## src/rtl/inst_sequencer.sv

```systemverilog
`timescale 1ns/1ps
// -----------------------------------------------------------------------------
// inst_sequencer
//
// Fetches instruction bytes from program memory over a req/ack handshake and
// holds the opcode for the ControlUnit. It fetches an optional immediate byte,
// then opens a one-cycle execute window. It owns the program counter.
//
// Ports
//   clk       in   clock, all state changes on rising edge
//   rst       in   asynchronous active-low reset
//   run       in   permit a new fetch (sampled in IDLE and at end of EXEC)
//   memReq    out  program memory read request
//   memAddr   out  read address (always pc)
//   memAck    in   read data valid; ignored while memReq=0
//   memData   in   read data
//   inst      out  latched opcode
//   genConst  in   instruction carries an immediate byte (sampled in DECODE)
//   loadAddr  in   instruction loads the PC (sampled in EXEC)
//   addrIn    in   jump target
//   constOut  out  latched immediate operand
//   execEn    out  one-cycle execute strobe
//   pc        out  program counter
//   busy      out  high in every state except IDLE
//
// State table
//   state   | meaning
//   IDLE    | waiting for run; no memory activity
//   FETCH   | requesting opcode at pc; latch into inst on ack
//   DECODE  | ControlUnit decodes inst; choose OPERAND or EXEC
//   OPERAND | requesting immediate at pc; latch into constOut on ack
//   EXEC    | execEn window; optional pc load; then FETCH or IDLE
// -----------------------------------------------------------------------------
module inst_sequencer #(
    parameter int                ADDR_W   = 8,
    parameter logic [ADDR_W-1:0] RESET_PC = '0
) (
    input  logic              clk,
    input  logic              rst,
    input  logic              run,
    output logic              memReq,
    output logic [ADDR_W-1:0] memAddr,
    input  logic              memAck,
    input  logic [7:0]        memData,
    output logic [7:0]        inst,
    input  logic              genConst,
    input  logic              loadAddr,
    input  logic [ADDR_W-1:0] addrIn,
    output logic [7:0]        constOut,
    output logic              execEn,
    output logic [ADDR_W-1:0] pc,
    output logic              busy
);

    typedef enum logic [2:0] {
        IDLE    = 3'd0,
        FETCH   = 3'd1,
        DECODE  = 3'd2,
        OPERAND = 3'd3,
        EXEC    = 3'd4
    } seqState_t;

    seqState_t state;
    seqState_t nextState;

    logic fetchDone;
    logic operandDone;

    // Outputs decode straight from the state register, so an asynchronous
    // reset drops memReq/execEn/busy in the same instant.
    assign memReq      = (state == FETCH) || (state == OPERAND);
    assign memAddr     = pc;
    assign execEn      = (state == EXEC);
    assign busy        = (state != IDLE);
    assign fetchDone   = (state == FETCH) && memAck;
    assign operandDone = (state == OPERAND) && memAck;

    always_ff @(posedge clk or negedge rst) begin
        if (!rst) begin
            state <= IDLE;
        end else begin
            state <= nextState;
        end
    end

    always_comb begin
        nextState = state;
        case (state)
            IDLE:    if (run) nextState = FETCH;
            FETCH:   if (memAck) nextState = DECODE;
            DECODE:  nextState = genConst ? OPERAND : EXEC;
            OPERAND: if (memAck) nextState = EXEC;
            EXEC:    nextState = run ? FETCH : IDLE;
            default: nextState = IDLE;
        endcase
    end

    // The EXEC load and the operand increment never coincide in one cycle;
    // the load simply replaces whatever the operand fetch left in pc.
    always_ff @(posedge clk or negedge rst) begin
        if (!rst) begin
            pc <= RESET_PC;
        end else if (fetchDone || operandDone) begin
            pc <= pc + 1'b1;
        end else if ((state == EXEC) && loadAddr) begin
            pc <= addrIn;
        end
    end

    always_ff @(posedge clk or negedge rst) begin
        if (!rst) begin
            inst <= 8'h00;
        end else if (fetchDone) begin
            inst <= memData;
        end
    end

    always_ff @(posedge clk or negedge rst) begin
        if (!rst) begin
            constOut <= 8'h00;
        end else if (operandDone) begin
            constOut <= memData;
        end
    end

endmodule
```

## config.mk

```make
export PLATFORM = ihp-sg13g2
export DESIGN_NAME = inst_sequencer
export DESIGN_NICKNAME = d
export VERILOG_FILES = /design/src/rtl/inst_sequencer.sv
export SDC_FILE = /design/constraint.sdc
export NUM_CORES = 1
export LEC_CHECK = 0
export BUFFER_PORTS_ARGS = -buffer_cell sg13g2_buf_2
export CELL_PAD_IN_SITES_DETAIL_PLACEMENT = 1
export CELL_PAD_IN_SITES_GLOBAL_PLACEMENT = 2
export CORE_MARGIN = 20
export CORE_UTILIZATION = 31
export DETAILED_ROUTE_END_ITERATION = 6
export PLACE_DENSITY_LB_ADDON = 0.1
export SYNTH_ARGS = -nofsm -noshare
export SYNTH_HDL_FRONTEND = slang
export SYNTH_SLANG_ARGS = --single-unit
export TNS_END_PERCENT = 100
```

## constraint.sdc

```tcl
create_clock -name clk -period 1.3 [get_ports clk]
set_input_delay 0.26 -clock clk [delete_from_list [all_inputs] [get_ports clk]]
set_output_delay 0.26 -clock clk [all_outputs]
set_load 0.02 [all_outputs]
```

==> impl_metrics.ini, run 1 <==
[status]
status = complete, no violations

[timing]
drv_fanout = 0
holdWs_ns = 0.243
max_slew_margin_pct = 88.8
min_period_ns = 1.07
worstMarginPinSlew_ns = 0.280
setup_violations = 0
rsz0062_at_grt = no
max_freq_ghz = 0.935
final.setup.tns_ns = 0
fin_ws_ns = 0.230
slew_violations = 0
hold_violations = 0
worst_clock_skew_ns = 0.00854
min_period_over_period_pct = 82.3

[layout]
final_area_sq_mm = 0.00290
fin_cells = 183
final_common_cell = buf_2
area_growth_pct = 23.9
drive_above_1_share_pct = 37.7
final_cell_mix = buf_2 (58), dfrbpq_1 (27), mux2_1 (16)
n_antenna_cell = 0
finalNetCount = 206

[clock_tree]
clkSinkCount = 27
insertion_delay_ns = 0.20
cts_root_buffer = buf_4
cts_hold_buf = 0
cts_tree = done
cts_buffer_depth = 2
post_cts_resized = 0
cts_buffers = 5
clk_pin_slew_ns = 0.06
htreeDepth = 2
postCtsSetupBuffers = 0

[worst_setup_path]
slowest_stage = nand4_1
crit_fanout = 6
ff2ff_path_depth = 4
crit_buf_inv = 0
crit_path_max_incr_delay_ns = 0.28
cp_cell_sequence = nand4_1 > nor4_2 > and2_1 > o21ai_1
crit_path_end_kind = register
cp_data_required_time_ns = 1.39
critPathLaunchType = register
arrival_ns = 1.16
critPathKind = reg2reg
path_delay_family = simple AND/OR/NAND/NOR gates
cp.depth = 4

[logic_synthesis]
synth_area_sq_mm = 0.00234
synthCells = 122
yosysSeqAreaShare_pct = 56.6
ys_ff_latch = 27
yosys_warnings = 1
avgSynthCellArea_sq_um = 19.2
synth.distinct_cells = 24
synth_fp_nets = 144

[global_routing]
grt_pass1_vias = 1169
grt_usage_pct = 4.85
antenna_found_initial = 0
grt.overflow.total = 0
grt_max_degree = 9
grt_pass1_wl_um = 8360

[placement]
place_ws_ns = 0.130
place_hpwl_um = 4530
place_congestion = 0.501
dp_cells = 177
place_area_sq_mm = 0.00282
numPortBuffers = 56

[drt]
wire_per_inst_um = 30.4
wl_um = 5560
ant_nets = 0
drt-vias-per-instance = 5.72
drc = 0
vias = 1046
dr.first_iter.drc_count = 23
drt_pass1_iterations = 2

[die]
initial_core_util_pct = 32.6
fp.coreArea_sq_mm = 0.00719
fp.dieH_um = 127
core.rowCount = 22
die_w_um = 127
dieArea_sq_mm = 0.0161
num_tap_cells = 0
num_io_pins = 57

[power]
pwr-share-clk_pct = 9.5
switching_share_pct = 31.4
powerDensity_mw_per_mm2 = 1200
combPwrFrac_pct = 37.2
power.net_switching_mw = 1.09
ir_drop_mv = 13.4
power_frac_seq_pct = 53.2
intPower_mw = 2.39
p_leak_nw = 269

[worst_hold_path]
hold_depth = 3
hp-class = in2reg

[job]
drv_cap = 0
==> final timing paths <==
kind | start | end | slack [ns]
max | memAddr[2]$_DFFE_PN0P_ | memAddr[7]$_DFFE_PN0P_ | 0.23
min | addrIn[3] | memAddr[3]$_DFFE_PN0P_ | 0.24
max reg2reg | memAddr[2]$_DFFE_PN0P_ | memAddr[7]$_DFFE_PN0P_ | 0.23
min reg2reg | constOut[4]$_DFFE_PN0P_ | constOut[4]$_DFFE_PN0P_ | 0.32
max in group asynchronous | rst | inst[2]$_DFFE_PN0P_ | 0.69
min in group asynchronous | rst | memAddr[0]$_DFFE_PN0P_ | 0.31
==> kinds of logic (layout without fill, tap and decap cells) <==
logic type	count (synthesis)	count (layout)	synth area share [%]
XOR/XNOR	1	1	0.621
flip-flops	27	27	56.6
buffers and inverters	20	81	6.52
multiplexers	16	16	12.4
AND/OR/NAND/NOR	40	40	16.0
AO/OA/AOI/OAI	18	18	7.91
==> cell usage after synthesis <==
cell	number	area share [%]
a21o_1	1	0.54
a21oi_1	4	1.6
a221oi_1	2	1.2
a22oi_1	4	1.9
and2_1	7	2.7
buf_1	9	2.8
buf_4	1	0.62
buf_8	1	1.0
dfrbpq_1	27	57
inv_1	9	2.1
mux2_1	16	12
nand2_1	6	1.9
nand2b_1	2	0.78
nand3_1	1	0.39
nand3b_1	1	0.54
nand4_1	1	0.47
nor2_1	10	3.1
nor2_2	3	1.4
nor2b_1	1	0.39
nor2b_2	1	0.54
nor3_1	5	1.9
nor4_2	2	1.9
o21ai_1	7	2.7
xor2_1	1	0.62
==> per-layer routing <==
metal / track usage, % / routed length (um) / vias up
Metal1: - / - / 554
Metal4: 0 / 16 / 0
Metal5: 0 / 0 / -
Metal2: 12.4 / 3120 / 490
Metal3: 7.63 / 2420 / 2
==> per-stage QoR <==
step / total power, mW / utilization, %
floorplan: 2.67 / -
detailed placement: 3.20 / 39.2
global route: 3.68 / 40.3
CTS: 3.54 / 40.3
finish: 3.48 / 40.3
global placement: 3.18 / 39.2
==> registers in the layout, summed over array words and instances, names as in the netlist <==
register	cells
memAddr	8
constOut	8
inst	8
state	3
==> worst register-to-register path: stages, from the launching register on <==
cell,delay (ns)
dfrbpq_1,0.25
nand4_1,0.28
nor4_2,0.21
and2_1,0.15
o21ai_1,0.06
==> final cells by class <==
| cell class | instances | area [sq um] |
|---|---|---|
| timing repair buffer | 66 | 584 |
| fill | 509 | 4290 |
| multi-input combinational | 75 | 864 |
| clock inverter | 1 | 5.44 |
| clock buffer | 5 | 72.6 |
| sequential | 27 | 1320 |
| inverter | 9 | 49.0 |
==> power groups by stage <==
stage          clock network, mW  logic, mW  registers [mW]
6_report                   0.332       1.30            1.85
5_1_grt                    0.378       1.41            1.90
4_1_cts                    0.346       1.33            1.86
3_5_place_dp                   0       1.32            1.88
3_3_place_gp                   0       1.31            1.87
2_1_floorplan                  0      0.650            2.02
(Power assumes the default switching activity.)
==> inputs of run 2 (changes only) <==
--- a/config.mk
+++ b/config.mk
@@ -5,11 +5,12 @@
 export SDC_FILE = /design/constraint.sdc
 export NUM_CORES = 1
 export LEC_CHECK = 0
+export ABC_AREA = 1
 export BUFFER_PORTS_ARGS = -buffer_cell sg13g2_buf_2
 export CELL_PAD_IN_SITES_DETAIL_PLACEMENT = 1
 export CELL_PAD_IN_SITES_GLOBAL_PLACEMENT = 2
 export CORE_MARGIN = 20
-export CORE_UTILIZATION = 31
+export CORE_UTILIZATION = 29
 export DETAILED_ROUTE_END_ITERATION = 6
 export PLACE_DENSITY_LB_ADDON = 0.1
 export SYNTH_ARGS = -nofsm -noshare
==> constraint.sdc (replaced) <==
create_clock -name clk -period 1.1 [get_ports clk]
set_input_delay 0.22 -clock clk [delete_from_list [all_inputs] [get_ports clk]]
set_output_delay 0.22 -clock clk [all_outputs]
set_load 0.02 [all_outputs]
==> run 2 against run 1 <==
Effect of this change:
- synthesized cell count rose by 24%
- register-to-register slack got worse by 0.14 ns
- hold slack got worse by 0.053 ns
- critical path type unchanged
- critical endpoint is now constOut[1]$_DFFE_PN0P_
- highest routed layer unchanged
==> impl_metrics.ini, run 2 <==
[status]
status = complete, no violations

[power]
switching_share_pct = 32.7
power.net_switching_mw = 1.29
power_frac_seq_pct = 53.6
ir_drop_mv = 5.95
p_total_mw = 3.94
pwr-share-clk_pct = 9.8
intPower_mw = 2.65
powerDensity_mw_per_mm2 = 1340
combPwrFrac_pct = 36.6
p_leak_nw = 273

[worst_setup_path]
critPathLaunchType = register
crit_path_max_incr_delay_ns = 0.24
crit_path_end_kind = register
slowest_stage = dfrbpq_1
r2r_setup_slack_ns = 0.09
ff2ff_path_depth = 6
cp_cell_sequence = nor2_2 > nand2_2 > inv_4 > nand2_2 > buf_2 > o21ai_1
reg2reg_from = state[2]$_DFFE_PN0P_
cp_data_required_time_ns = 1.16
path_delay_family = simple AND/OR/NAND/NOR gates
crit_fanout = 8
path_common_cell = nand2_2
arrival_ns = 1.08
critPathKind = reg2reg
crit_buf_inv = 2
reg2reg_to = constOut[1]$_DFFE_PN0P_

[timing]
drv_fanout = 0
min_period_over_period_pct = 92.1
setup_violations = 0
final.setup.tns_ns = 0
min_period_ns = 1.01
holdWs_ns = 0.190
rsz0062_at_grt = no
worstMarginPinSlew_ns = 0.242
max_slew_margin_pct = 90.3
worst_clock_skew_ns = 0.00879
hold_violations = 0
max_freq_ghz = 0.987
slew_violations = 0

[layout]
multi_input_area_sq_um = 789
fin_cells = 218
seq_area_sq_mm = 0.00132
n_antenna_cell = 0
nFillCells = 553
final_area_sq_mm = 0.00295
finalNetCount = 241
final_common_cell = buf_2
area_growth_pct = 27.0
final_cell_mix = buf_2 (58), nand2_1 (33), dfrbpq_1 (26)
drive_above_1_share_pct = 33.9

[logic_synthesis]
yosysSeqAreaShare_pct = 57.0
synth_top_area_share_pct = 57.0
yosysMostFrequentCell = nand2_1
synth_fp_nets = 173
synth_common_cells = nand2_1 (33), dfrbpq_1 (27), o21ai_1 (22), inv_1 (19), buf_1 (8)
synth.distinct_cells = 20
avgSynthCellArea_sq_um = 15.4
synth_top_flop_cell = dfrbpq_1
synth_area_sq_mm = 0.00232
yosysTopAreaCell = dfrbpq_1
ys_ff_latch = 27
synth_area_leaders = dfrbpq_1 (57%), nand2_1 (10%), o21ai_1 (8.6%)
yosys_warnings = 1
synthCells = 151

[job]
drv_cap = 0

[die]
num_tap_cells = 0
num_io_pins = 57
core.rowCount = 22
dieArea_sq_mm = 0.0168
die_w_um = 129
fp.dieH_um = 129
fp.coreArea_sq_mm = 0.00742
initial_core_util_pct = 31.3

[global_routing]
grt_pass1_vias = 1246
metal3_usage_pct = 7.22
use_metal4_pct = 0
antenna_found_initial = 0
metal2_usage_pct = 12.0
grt_max_degree = 9
grt_usage_pct = 4.67
grt.overflow.total = 0
busiest_layer = Metal2
grt_pass1_wl_um = 8290

[worst_hold_path]
min_from = addrIn[6]
holdPathEnd = memAddr[6]$_DFFE_PN0P_
hp-class = in2reg
hold_depth = 3

[clock_tree]
cts_buffers = 5
insertion_delay_ns = 0.20
cts_hold_buf = 0
clkSinkCount = 27
cts_tree = done
cts_root_buffer = buf_4
htreeDepth = 2
cts_buffer_depth = 2
clk_pin_slew_ns = 0.06

[drt]
ant_nets = 0
wl_um = 5670
dr.first_iter.drc_count = 35
drt_pass1_iterations = 6
wire_per_inst_um = 26.0
vias = 1192
drc = 0
drt-vias-per-instance = 5.47

[placement]
place_congestion = 0.498
place_hpwl_um = 4800
dp_cells = 211
place_area_sq_mm = 0.00285
numPortBuffers = 56
[run 2: cell count changes after synthesis, sizes merged, moves of 2 or more]
| cell | delta |
|---|---|
| inv | +13 |
| mux2 | -16 |
| a22oi | -2 |
| nor2 | -5 |
| a21oi | +2 |
| a221oi | -2 |
| nand2 | +30 |
| o21ai | +15 |
| nand3 | +5 |
| and2 | -6 |
[run 2: power groups by stage]
stage	clock (mW)	sequential, mW	combinational (mW)
after floorplan	0	2.31	0.644
after global placement	0	2.12	1.44
after detailed placement	0	2.13	1.47
after CTS	0.399	2.11	1.47
after global routing	0.433	2.16	1.59
final	0.385	2.11	1.44
[run 2: kinds of logic after synthesis]
kind of cell / after synthesis / share of synthesized area (%)
buffers and inverters: 32 / 9.38
flip-flops: 27 / 57.0
AO/OA/AOI/OAI: 30 / 11.9
AND/OR/NAND/NOR: 62 / 21.8
[run 2: tightest hold or removal path, stage by stage]
cell and delay [ns]:
buf_2 0.06, nand2_1 0.04, a21oi_1 0.05
[run 2: worst max path at each step]
stage	startpoint	slack, ns	depth (start not counted)	end
global route	state[0]$_DFFE_PN0P_	0.009	7	constOut[6]$_DFFE_PN0P_
CTS	state[2]$_DFFE_PN0P_	0.04	7	memAddr[2]$_DFFE_PN0P_
detailed placement	state[2]$_DFFE_PN0P_	0.05	7	memAddr[2]$_DFFE_PN0P_
floorplan	state[2]$_DFFE_PN0P_	0.04	7	memAddr[2]$_DFFE_PN0P_
finish	state[2]$_DFFE_PN0P_	0.09	6	constOut[1]$_DFFE_PN0P_
global placement	state[2]$_DFFE_PN0P_	0.09	7	memAddr[2]$_DFFE_PN0P_
[run 2: area by class of cell]
cell class	instances	area share, %
multi-input cells	92	26.8
repair buffers	71	21.0
inverters	22	4.62
clock buffers	5	2.46
clock inverters	1	0.185
flip-flops and latches	27	44.9
[run 2: repair_timing]
| item | 4_1_cts | 5_1_grt |
|---|---|---|
| setup buffers | 0 | 1 |
| gates resized for setup | 0 | 2 |
| endpoints found under the setup margin | 0 | 12 |
[run 2: through the flow]
step / setup slack (ns) / utilization [%]
after global routing: 0.00876 / 39.7
final: 0.0866 / 39.7
after global placement: 0.0879 / 38.4
after detailed placement: 0.0540 / 38.4
after CTS: 0.0391 / 39.5
after floorplan: 0.0365 / -
[run 2: per-layer routing]
metal / routed length [um] / share of wire [%]
Metal5: 0 / 0
Metal4: 68 / 1.2
Metal3: 2470 / 44
Metal2: 3130 / 55
